$ cat src/rtl/svc_uart_pkg.sv
// rtl/svc_uart_pkg.sv - shared UART types, constants and helpers
package svc_uart_pkg;

   typedef enum logic [2:0] {IDLE, START, DATA, STOP, BREAK} uart_rx_state_t;

   localparam int UART_DATA_BITS = 8;

   // Truncating clocks-per-bit, shared with the transmit side
   function automatic int clks_per_bit(input int freq, input int baud);
      return freq / baud;
   endfunction

endpackage

$ cat src/rtl/svc_uart_rx_if.sv
// rtl/svc_uart_rx_if.sv - received-byte valid/ready stream
interface svc_uart_rx_if;
   import svc_uart_pkg::*;

   logic                      urx_valid;
   logic [UART_DATA_BITS-1:0] urx_data;
   logic                      urx_ready;

   modport master (output urx_valid, output urx_data, input urx_ready);
   modport slave  (input urx_valid, input urx_data, output urx_ready);

endinterface

$ cat src/rtl/svc_sync_bit.sv
// rtl/svc_sync_bit.sv - 2-flop synchroniser with a configurable reset value
module svc_sync_bit #(
   parameter logic RESET_VAL = 1'b1
) (
   input  logic clk,
   input  logic rst,
   input  logic d,
   output logic q
);

   logic meta;

   // Two back-to-back flops; resetting to the idle level avoids a false start bit
   always_ff @(posedge clk) begin
      if (rst) begin
         meta <= RESET_VAL;
         q    <= RESET_VAL;
      end else begin
         meta <= d;
         q    <= meta;
      end
   end

endmodule

$ cat src/rtl/svc_uart_rx.sv
// rtl/svc_uart_rx.sv - 8N1 UART receiver with majority sampling and 1-entry output buffer
module svc_uart_rx
   import svc_uart_pkg::*;
#(
   parameter int CLOCK_FREQ = 25_000_000,
   parameter int BAUD_RATE  = 115_200
) (
   input  logic               clk,
   input  logic               rst,
   input  logic               urx_pin,
   svc_uart_rx_if.master      rx,
   output logic               urx_frame_err,
   output logic               urx_overrun
);

   localparam int CPB = clks_per_bit(CLOCK_FREQ, BAUD_RATE);
   localparam int MID = CPB / 2;
   localparam int CW  = $clog2(CPB);
   localparam int BW  = $clog2(UART_DATA_BITS);

   localparam logic [CW-1:0] C_LAST = CW'(CPB - 1);
   localparam logic [CW-1:0] C_S0   = CW'(MID - 1);
   localparam logic [CW-1:0] C_S1   = CW'(MID);
   localparam logic [CW-1:0] C_DEC  = CW'(MID + 1);
   localparam logic [BW-1:0] B_LAST = BW'(UART_DATA_BITS - 1);

   if (CPB < 8) begin : g_bad_cpb
      $error("svc_uart_rx: clocks per bit must be at least 8");
   end

   logic                      rx_s;
   logic [CW-1:0]             cnt;
   logic [BW-1:0]             bit_idx;
   logic [UART_DATA_BITS-1:0] shreg;
   logic                      s0;
   logic                      s1;
   logic                      maj;
   logic                      buf_full;
   uart_rx_state_t            state;

   svc_sync_bit #(.RESET_VAL(1'b1)) u_sync (
      .clk (clk),
      .rst (rst),
      .d   (urx_pin),
      .q   (rx_s)
   );

   // Third sample is the live rx_s at the decision point
   assign maj      = (s0 & s1) | (s0 & rx_s) | (s1 & rx_s);
   // A byte accepted this very cycle frees the buffer for a new one
   assign buf_full = rx.urx_valid && !rx.urx_ready;

   // Receive FSM: bit timing, majority sampling, framing and output buffer
   always_ff @(posedge clk) begin
      if (rst) begin
         state         <= IDLE;
         cnt           <= '0;
         bit_idx       <= '0;
         shreg         <= '0;
         s0            <= 1'b1;
         s1            <= 1'b1;
         rx.urx_valid  <= 1'b0;
         rx.urx_data   <= '0;
         urx_frame_err <= 1'b0;
         urx_overrun   <= 1'b0;
      end else begin
         urx_frame_err <= 1'b0;
         urx_overrun   <= 1'b0;
         if (rx.urx_valid && rx.urx_ready) begin
            rx.urx_valid <= 1'b0;
         end
         if (state != IDLE && state != BREAK) begin
            cnt <= (cnt == C_LAST) ? '0 : cnt + 1'b1;
            if (cnt == C_S0) s0 <= rx_s;
            if (cnt == C_S1) s1 <= rx_s;
         end
         case (state)
            IDLE: begin
               if (!rx_s) begin
                  state <= START;
                  cnt   <= '0;
               end
            end
            START: begin
               if (cnt == C_DEC && maj) begin
                  state <= IDLE;
               end else if (cnt == C_LAST) begin
                  state   <= DATA;
                  bit_idx <= '0;
               end
            end
            DATA: begin
               if (cnt == C_DEC) begin
                  shreg <= {maj, shreg[UART_DATA_BITS-1:1]};
               end
               if (cnt == C_LAST) begin
                  if (bit_idx == B_LAST) state <= STOP;
                  else bit_idx <= bit_idx + 1'b1;
               end
            end
            STOP: begin
               // Leave at the stop decision so back-to-back frames can resync
               if (cnt == C_DEC) begin
                  if (!maj) begin
                     urx_frame_err <= 1'b1;
                     state         <= BREAK;
                  end else if (buf_full) begin
                     urx_overrun <= 1'b1;
                     state       <= IDLE;
                  end else begin
                     rx.urx_data  <= shreg;
                     rx.urx_valid <= 1'b1;
                     state        <= IDLE;
                  end
               end
            end
            BREAK: begin
               if (rx_s) state <= IDLE;
            end
            default: state <= IDLE;
         endcase
      end
   end

endmodule
$ cat src/flat_wrapper.sv
// flat-port wrapper written by rule: the top's interface ports become plain ports
module svc_uart_rx_flat import svc_uart_pkg::*;
#(
   parameter int CLOCK_FREQ = 25_000_000,
   parameter int BAUD_RATE  = 115_200
)
  (clk, rst, urx_pin, urx_frame_err, urx_overrun, rx_urx_valid, rx_urx_data, rx_urx_ready);
  svc_uart_rx_if rx_i ();
  input  logic clk;
  input  logic rst;
  input  logic urx_pin;
  output logic urx_frame_err;
  output logic urx_overrun;
  output wire logic [$bits(rx_i.urx_valid)-1:0] rx_urx_valid;
  output wire logic [$bits(rx_i.urx_data)-1:0] rx_urx_data;
  input wire logic [$bits(rx_i.urx_ready)-1:0] rx_urx_ready;
  assign rx_urx_valid = rx_i.urx_valid;
  assign rx_urx_data = rx_i.urx_data;
  assign rx_i.urx_ready = rx_urx_ready;
  svc_uart_rx #(.CLOCK_FREQ(CLOCK_FREQ), .BAUD_RATE(BAUD_RATE)) u_core (.clk(clk), .rst(rst), .urx_pin(urx_pin), .rx(rx_i), .urx_frame_err(urx_frame_err), .urx_overrun(urx_overrun));
endmodule
$ cat config.mk
export PLATFORM = ihp-sg13g2
export DESIGN_NAME = svc_uart_rx_flat
export DESIGN_NICKNAME = d
export VERILOG_FILES = /design/src/rtl/svc_uart_pkg.sv /design/src/rtl/svc_uart_rx_if.sv /design/src/rtl/svc_sync_bit.sv /design/src/rtl/svc_uart_rx.sv /design/src/flat_wrapper.sv
export SDC_FILE = /design/constraint.sdc
export NUM_CORES = 1
export LEC_CHECK = 0
export BUFFER_PORTS_ARGS = -buffer_cell sg13g2_buf_2
export CAP_MARGIN = 20
export CORE_UTILIZATION = 43
export CTS_BUF_LIST = sg13g2_buf_8 sg13g2_buf_16
export DETAILED_ROUTE_END_ITERATION = 8
export RECOVER_POWER = 100
export SYNTH_ARGS = -nofsm -noshare
export SYNTH_HDL_FRONTEND = slang
export SYNTH_SLANG_ARGS = --single-unit
$ cat constraint.sdc
create_clock -name clk -period 1.25 [get_ports clk]
set_input_delay 0.125 -clock clk [delete_from_list [all_inputs] [get_ports clk]]
set_output_delay 0.125 -clock clk [all_outputs]
set_load 0.02 [all_outputs]
After elaboration in Yosys (flattened, before gate mapping)
Index checks and enable logic that the tools add are counted.

cells by class
  add/subtract/negate cells = 2
  multipliers = 0
  div/mod/pow operators = 0
  magnitude comparators = 0
  equal/unequal tests = 19
  shift-type cells = 0
  muxes and demuxes = 25
  bitwise gates (word level) = 9
  reductions and logical operators = 16

operator list
  kind                 number
  $mux 3               12
  $mux 8               4
  $eq 8x7->1 const B   3
  $pmux 3 s5           1
  $add 8x1->8 const B  1
  $eq 8x8->1 const B   1
  $ne 2x1->1 const B   4
  $ne 2x2->1 const B   4
  $mux 1               7
  $eq 3x2->1 const B   2
  $eq 3x3->1 const B   2
  $pmux 3 s2           1
  $reduce_and 2->1     3
  $reduce_and 6->1     1
  $reduce_and 5->1     1
  $logic_and 1x1->1    4
  $not 1->1            4
  $reduce_and 4->1     1
  $reduce_or 4->1      1
  $add 3x1->3 const B  1
  $and 1x1->1          3
  $eq 3x1->1 const B   1
  $logic_not 3->1      1
  $ne 3x1->1 const B   1
  6 further kinds      7

storage, ports and cells
  bits in registers = 37
  latch bits = 0
  bits in writable memories = 0
  memory bits (read-only) = 0
  logic and storage cells = 83
  memories kept = 0

Logic depth before layout (Yosys ltp)
Gate-level depths: netlist of the first run.

  depth after elaboration = 6
  depth in mapped cells = 6

By module
A second synthesis of the first run with hierarchy kept.

unflattened totals
  cells, all modules = 193
  area, all modules = 3,376.6 um^2

modules (own cells, without submodules)
  module        instances  cells each  area an instance (um^2)  sequential area each (um^2)
  svc_uart_rx   1          188         3,253.2                  1,714.6
  svc_sync_bit  1          5           123.4                    98.0

Worst setup path after synthesis of the first run
Ideal clock, no wire load.

  path type = reg2reg
  from = register u_core.cnt[4]
  to = register u_core.state[1]
  library setup time = 138 ps
  arrival = 978 ps
  data required time = 1,112 ps
  slack = 134 ps
  stages on the path, launching flop included = 6
  period minus slack after synthesis = 1,116 ps
  cells stage by stage = dfrbpq_1 or2_1 or4_1 a221oi_1 nand2_1 a221oi_1

between the ends
  word-level cells in the longest chain between the ends = 4
  elaborated cells on any way between the ends = 9
  classes of those cells = eq/ne: 5; mux: 2; reduce/logical: 2

ends and longest elaborated chain
  element                                                          line                                   RTL
  start, declared                                                  svc_uart_rx.sv:32                      logic [CW-1:0] cnt;
  start signal, assigned                                           svc_uart_rx.sv:73                      cnt <= (cnt == C_LAST) ? '0 : cnt + 1'b1;
  $eq 8x7->1                                                       svc_uart_rx.sv:85, svc_uart_rx.sv:103
  $logic_and 1x1->1                                                svc_uart_rx.sv:85                      if (cnt == C_DEC && maj) begin
  $ne 3x1->1 (no source line) or $mux 3 (tied branches)            -
  $reduce_and 6->1 (no source line) or $pmux 3 s5 (tied branches)  -
  end signal, assigned                                             svc_uart_rx.sv:86                      state <= IDLE;
  end signal, assigned                                             svc_uart_rx.sv:88                      state <= DATA;
  end signal, assigned                                             svc_uart_rx.sv:106                     state <= BREAK;
  end, declared                                                    svc_uart_rx.sv:39                      uart_rx_state_t state;

Parallel ways exist; a longest one is shown, timed or not.
A chain may end at the register's enable or synchronous reset.

Final worst setup path of the first run
  from = register u_core.cnt[7]
  to = register u_core.state[2]

Same word-level chain as after synthesis.

==> results of run 1 <==
[critical path, cell delays in order (launching register included)]
cell and delay (ps):
dfrbpq_2 190, or2_1 130, or4_1 210, a221oi_1 220
buf_1 140, nand3b_1 90, a21oi_1 80
[per-stage QoR]
step / hold slack (ps) / power (mW) / util (%)
final: 119 / 2.61 / 53.5
after floorplan: 230 / 1.73 / -
after detailed placement: 269 / 1.76 / 50.3
after global routing: 110 / 2.69 / 53.5
after global placement: 269 / 1.76 / 50.3
after CTS: 112 / 2.62 / 53.3
[metal layers]
layer   wire [um]  global-route usage, %
Metal2       2940                   13.6
Metal3       2160                   7.25
Metal4         70                      0
Metal5          0                      0
[repair_timing]
action | 4_1_cts | 5_1_grt
setup buffers | 0 | 2
setup endpoints to repair | 0 | 19
gates resized for setup | 0 | 6
[sequential cells by signal (all words and copies together), names as in the netlist]
| name | flops |
|---|---|
| u_core.urx_frame_err | 1 |
| u_core.shreg | 8 |
| u_core.u_sync.q | 1 |
| u_core.rx.urx_valid | 1 |
| u_core.bit_idx | 3 |
| u_core.cnt | 8 |
| u_core.s1 | 1 |
| u_core.state | 3 |
| u_core.rx.urx_data | 8 |
| u_core.s0 | 1 |
| u_core.urx_overrun | 1 |
| u_core.u_sync.meta | 1 |
[path summary, 6_finish.rpt]
check | slack (ps) | depth (start not counted) | end | start
setup / recovery | 60 | 6 | u_core.state[2]$_SDFFE_PP0P_ | u_core.cnt[7]$_SDFF_PP0_
hold / removal | 120 | 2 | u_core.u_sync.meta$_SDFF_PP1_ | urx_pin
hold reg to reg | 280 | 1 | u_core.u_sync.q$_SDFF_PP1_ | u_core.u_sync.meta$_SDFF_PP1_
setup reg to reg | 60 | 6 | u_core.state[2]$_SDFFE_PP0P_ | u_core.cnt[7]$_SDFF_PP0_
[final cells by class]
class / instances / area share (%)
clock buffer: 9 / 5.19
inverter: 5 / 0.666
clock inverter: 3 / 0.399
timing repair buffer: 36 / 6.66
multi-input combinational: 144 / 36.1
tie: 37 / 6.57
sequential: 37 / 44.4
[cells in the final DEF (no fill, tap or decap), types with 2 or more instances in the layout]
master / n
buf_2: 2
mux2_1: 10
nor3_1: 3
dfrbpq_1: 35
inv_1: 8
nor2_1: 13
or4_1: 2
a22oi_1: 2
buf_8: 9
nand4_1: 4
buf_1: 33
xor2_1: 5
and2_1: 14
xnor2_1: 3
or2_1: 6
a21oi_1: 16
o21ai_1: 7
nand2_1: 21
nor2b_1: 4
nor3_2: 2
a221oi_1: 3
nand3b_1: 2
nand3_1: 13
nand2b_1: 6
tiehi: 37
dfrbpq_2: 2
[report_power, final]
group	internal [mW]	total [mW]	switching, mW
clock network	0.535	0.852	0.317
logic	0.0523	0.130	0.0780
registers	1.61	1.63	0.0119
total	2.20	2.61	0.407
[cell families after synthesis]
family	count (synthesis)	synth area share, %
buffers and inverters	11	2.38
AOI/OAI and AO/OA	29	8.53
DFF	37	54.0
xor gates and xnor gates	8	3.46
other	1	0.216
and+or+nand+nor	97	26.0
muxes	10	5.40
==> results.json, run 1 <==
{
  "grt_pass1_wl_um": 8520,
  "p_leak_nw": 237,
  "syn2layout_area_growth_pct": 21.7,
  "insertion_delay_ps": 170,
  "slew-limit-headroom_pct": 90.4,
  "finalCriticalPeriod_ps": 1190,
  "yosys_register_bits": 37,
  "ios": 15,
  "cts_hold_buf": 0,
  "ant_nets": 0,
  "nets": 274,
  "grt_overflow": 0,
  "dp_hpwl_um": 4020,
  "finalSetupViolCount": 0,
  "fin_ws_ps": 63.5,
  "worstPathMaxFanout": 3,
  "yosysMostFrequentCell": "dfrbpq_1",
  "max_freq_ghz": 0.843,
  "numCtsBuffers": 9,
  "power_density_nw_per_um2": 638,
  "ctsHtreeMaxLevel": 3,
  "core_area_um2": 7640,
  "antenna_cells": 0,
  "final.setup.tns_ps": 0,
  "synth_flop_cell": "dfrbpq_1",
  "drive_gt1_share_pct": 7.38,
  "place_ws_ps": 20.1,
  "avgRoutedWirePerCell_um": 19.1,
  "skew_ps": 3.88,
  "tightestPinTransition_ps": 241,
  "synth_top_area_share_pct": 54.0,
  "cts_root_buf": "buf_8",
  "gp_congestion": 0.457,
  "yosys.cell_types.count": 31,
  "peakVddDrop_mv": 4.10,
  "clock_sinks": 37,
  "drt_iter0_drc": 88,
  "drc": 0,
  "yosysTopAreaCell": "dfrbpq_1",
  "status": "complete, no violations",
  "synth_area_leaders": "dfrbpq_1 54%, mux2_1 5.4%, nand2_1 4.8%",
  "initial_core_util_pct": 44.0,
  "multi_input_area_um2": 1480,
  "die_area_um2": 15200,
  "wl_um": 5170,
  "dr_total_vias": 1457,
  "fanout_violations": 0,
  "grtUsageTotal_pct": 5.00,
  "postPlaceCellArea_um2": 3840,
  "cap_violations": 0,
  "die_x_um": 123,
  "rows": 23,
  "maxSlewViolCount": 0,
  "ys.warnings.count": 1,
  "grt_pass1_vias": 1483,
  "hp-class": "input port to flop",
  "viasPerCell": 5.38,
  "stdcell_count": 271,
  "worst_setup_path_end_kind": "flop",
  "synth_area_um2": 3360,
  "crit_required_ps": 1300,
  "cts.path.max_buffers": 2,
  "clkTransAtPathRegs_ps": 30,
  "final_area_um2": 4090,
  "grt_max_degree": 9,
  "fin_crit_sh_pct": 94.9,
  "critPathArrivalTime_ps": 1230,
  "yosysSeqAreaShare_pct": 54.0,
  "taps": 0,
  "io_buffers": 14,
  "die_h_um": 123,
  "grt_setup_unrepaired": "no",
  "fillers": 441,
  "worstSetupPathType": "flop to flop",
  "dp.cells": 257,
  "start_kind": "flop",
  "synth_top_cells_by_count": "37 x dfrbpq_1, 22 x nand2_1, 16 x a21oi_1",
  "dr.pass1.iters": 4,
  "syn_area_per_cell_um2": 17.4,
  "hold_viol": 0,
  "cts_tree": "built",
  "antenna_found_initial": 0,
  "synth_cells": 193,
  "regArea_um2": 1820
}
Power figures use the tool's default switching activity.
==> run 2, diff against run 1 <==
- SYNTH_HIERARCHICAL: unset -> 1
==> run 2 against run 1 <==
Compared with the run above:
- register-to-register slack about the same
- global-route usage shrank 0.29 points
- die area up 0.39%
- clock skew about the same
- power grew 3.3%
- highest routed layer unchanged
- synthesized cell count stayed put
- synthesized area rose by 0.54%
- critical endpoint is now u_core/state[0]$_SDFFE_PP0P_
- clock power down 1%
- sequential power is essentially flat
- critical path depth down 1
- non-clock buffer count grew 3
- sequential cell count unchanged
==> results.json, run 2 <==
{
  "status": "complete, no violations",
  "critPathArrivalTime_ps": 1240,
  "avgRoutedWirePerCell_um": 18.0,
  "start_kind": "flop",
  "hold_viol": 0,
  "drc": 0,
  "mostFrequentLayoutCells": "37 x tiehi, 35 x dfrbpq_1, 33 x buf_1, 27 x nand2_1, 16 x nor2b_1",
  "die_area_um2": 15300,
  "fin_ws_ps": 65.2,
  "final.setup.tns_ps": 0,
  "dr_total_vias": 1401,
  "yosys.cell_types.count": 28,
  "power_density_nw_per_um2": 654,
  "ios": 15,
  "yosysMostFrequentCell": "dfrbpq_1",
  "tightestPinTransition_ps": 216,
  "slew-limit-headroom_pct": 91.4,
  "peakVddDrop_mv": 3.41,
  "final_area_um2": 4120,
  "maxSlewViolCount": 0,
  "finalSetupViolCount": 0,
  "hp-class": "input port to flop",
  "numCtsBuffers": 9,
  "largestRegisters": "u_core/cnt: 8 flops, u_core/rx.urx_data: 8 flops, u_core/shreg: 8 flops",
  "cap_violations": 0,
  "yosys_register_bits": 37,
  "dp_hpwl_um": 3760,
  "io_buffers": 14,
  "power_mw": 2.69,
  "final_core_util_pct": 53.6,
  "fin_crit_sh_pct": 94.8,
  "core_area_um2": 7680,
  "clock_sinks": 37,
  "nets": 275,
  "worst-path-buf-inv": 0,
  "worstSetupPathType": "flop to flop",
  "grt_pass1_vias": 1433,
  "gp_congestion": 0.469,
  "max_stage_delay_ps": 210,
  "die_x_um": 124,
  "p_leak_nw": 240,
  "yosysSeqAreaShare_pct": 53.7,
  "final_common_cell": "tiehi",
  "rows": 23,
  "syn2layout_area_growth_pct": 21.9,
  "antenna_cells": 0,
  "ant_nets": 0,
  "antenna_found_initial": 0,
  "worst_setup_path_end_kind": "flop",
  "synth_area_um2": 3380,
  "taps": 0,
  "dr.pass1.iters": 4,
  "grt_overflow": 0,
  "grt_pass1_wl_um": 8220,
  "insertion_delay_ps": 170,
  "die_h_um": 124,
  "crit_slowest_cell": "or4_1",
  "fanout_violations": 0,
  "finalCriticalPeriod_ps": 1180,
  "ys.warnings.count": 5,
  "cts.path.max_buffers": 2,
  "cts_hold_buf": 0,
  "grt_max_degree": 9,
  "path_cells": "nand2b_2 > or4_1 > a221oi_1 > nand3b_1 > mux2_1",
  "dp.cells": 258,
  "cts_tree": "built",
  "crit_required_ps": 1300,
  "stdcell_count": 272,
  "clkTransAtPathRegs_ps": 30,
  "initial_core_util_pct": 44.0,
  "grt_setup_unrepaired": "yes",
  "synth_cells": 193,
  "postPlaceCellArea_um2": 3860,
  "synth_area_leaders": "dfrbpq_1 54%, mux2_1 6.4%, nand2_1 6.0%",
  "wl_um": 4910,
  "drt_iter0_drc": 43,
  "viasPerCell": 5.15,
  "grtUsageTotal_pct": 4.72,
  "skew_ps": 3.67,
  "timing.hold.ws_ps": 124,
  "drive_gt1_share_pct": 8.46,
  "worstPathMaxFanout": 4,
  "crit_family": "simple AND/OR/NAND/NOR gates",
  "yosysTopAreaCell": "dfrbpq_1",
  "synth_flop_cell": "dfrbpq_1",
  "cts_root_buf": "buf_8",
  "max_freq_ghz": 0.844,
  "synth_top_cells_by_count": "37 x dfrbpq_1, 28 x nand2_1, 16 x nor2b_1",
  "syn_area_per_cell_um2": 17.5,
  "place_ws_ps": 13.0,
  "synth_top_area_share_pct": 53.7,
  "ctsHtreeMaxLevel": 3
}
==> run 2: cell families after synthesis <==
family / share of synthesized area [%]
buf+inv: 2.53
xor+xnor: 3.87
mux: 6.45
flops: 53.7
compound gates: 7.25
other cells: 0.430
simple gates: 25.8
==> run 2: cell type report <==
cell class / count / area, um^2
clock buffers: 9 / 212
clock inverters: 3 / 16.3
fillers: 439 / 3560
inverters: 3 / 16.3
multi-input cells: 144 / 1490
flip-flops and latches: 37 / 1820
tie cells: 37 / 269
repair buffers: 39 / 299
==> run 2: path summary, 6_finish.rpt <==
check / slack (ps) / startpoint / depth (start not counted) / endpoint
hold reg to reg: 290 / u_core/u_sync/meta$_SDFF_PP1_ / 1 / u_core/u_sync/q$_SDFF_PP1_
hold / removal: 120 / urx_pin / 2 / u_core/u_sync/meta$_SDFF_PP1_
setup / recovery: 70 / u_core/cnt[4]$_SDFF_PP0_ / 5 / u_core/state[0]$_SDFFE_PP0P_
setup reg to reg: 70 / u_core/cnt[4]$_SDFF_PP0_ / 5 / u_core/state[0]$_SDFFE_PP0P_
==> run 2: what timing repair did <==
item                                    in CTS  in global routing
pin swaps                                    1                  5
hold endpoints to repair                     0                  0
endpoints found under the setup margin       1                 14
gates resized for setup                      0                  8
setup buffers                                0                  2
==> run 2: power breakdown <==
group          internal (mW)  total, mW  switching (mW)
logic                 0.0906      0.205           0.115
registers               1.63       1.65          0.0139
clock network          0.535      0.843           0.309
total                   2.26       2.69           0.437
==> run 2: routing by layer <==
| layer | GRT usage (%) | routed length [um] | vias to the layer above |
|---|---|---|---|
| Metal3 | 7.48 | 2150 | 15 |
| Metal5 | 0 | 0 | - |
| Metal1 | - | - | 811 |
| Metal2 | 11.9 | 2700 | 575 |
| Metal4 | 0.0615 | 57 | 0 |
==> run 2: worst register-to-register path, delay by kind of cell (launching register included) <==
kind | cells | stage delay (ps)
mux | 1 | 170
compound gates | 1 | 170
simple gates | 3 | 540
flops | 1 | 180
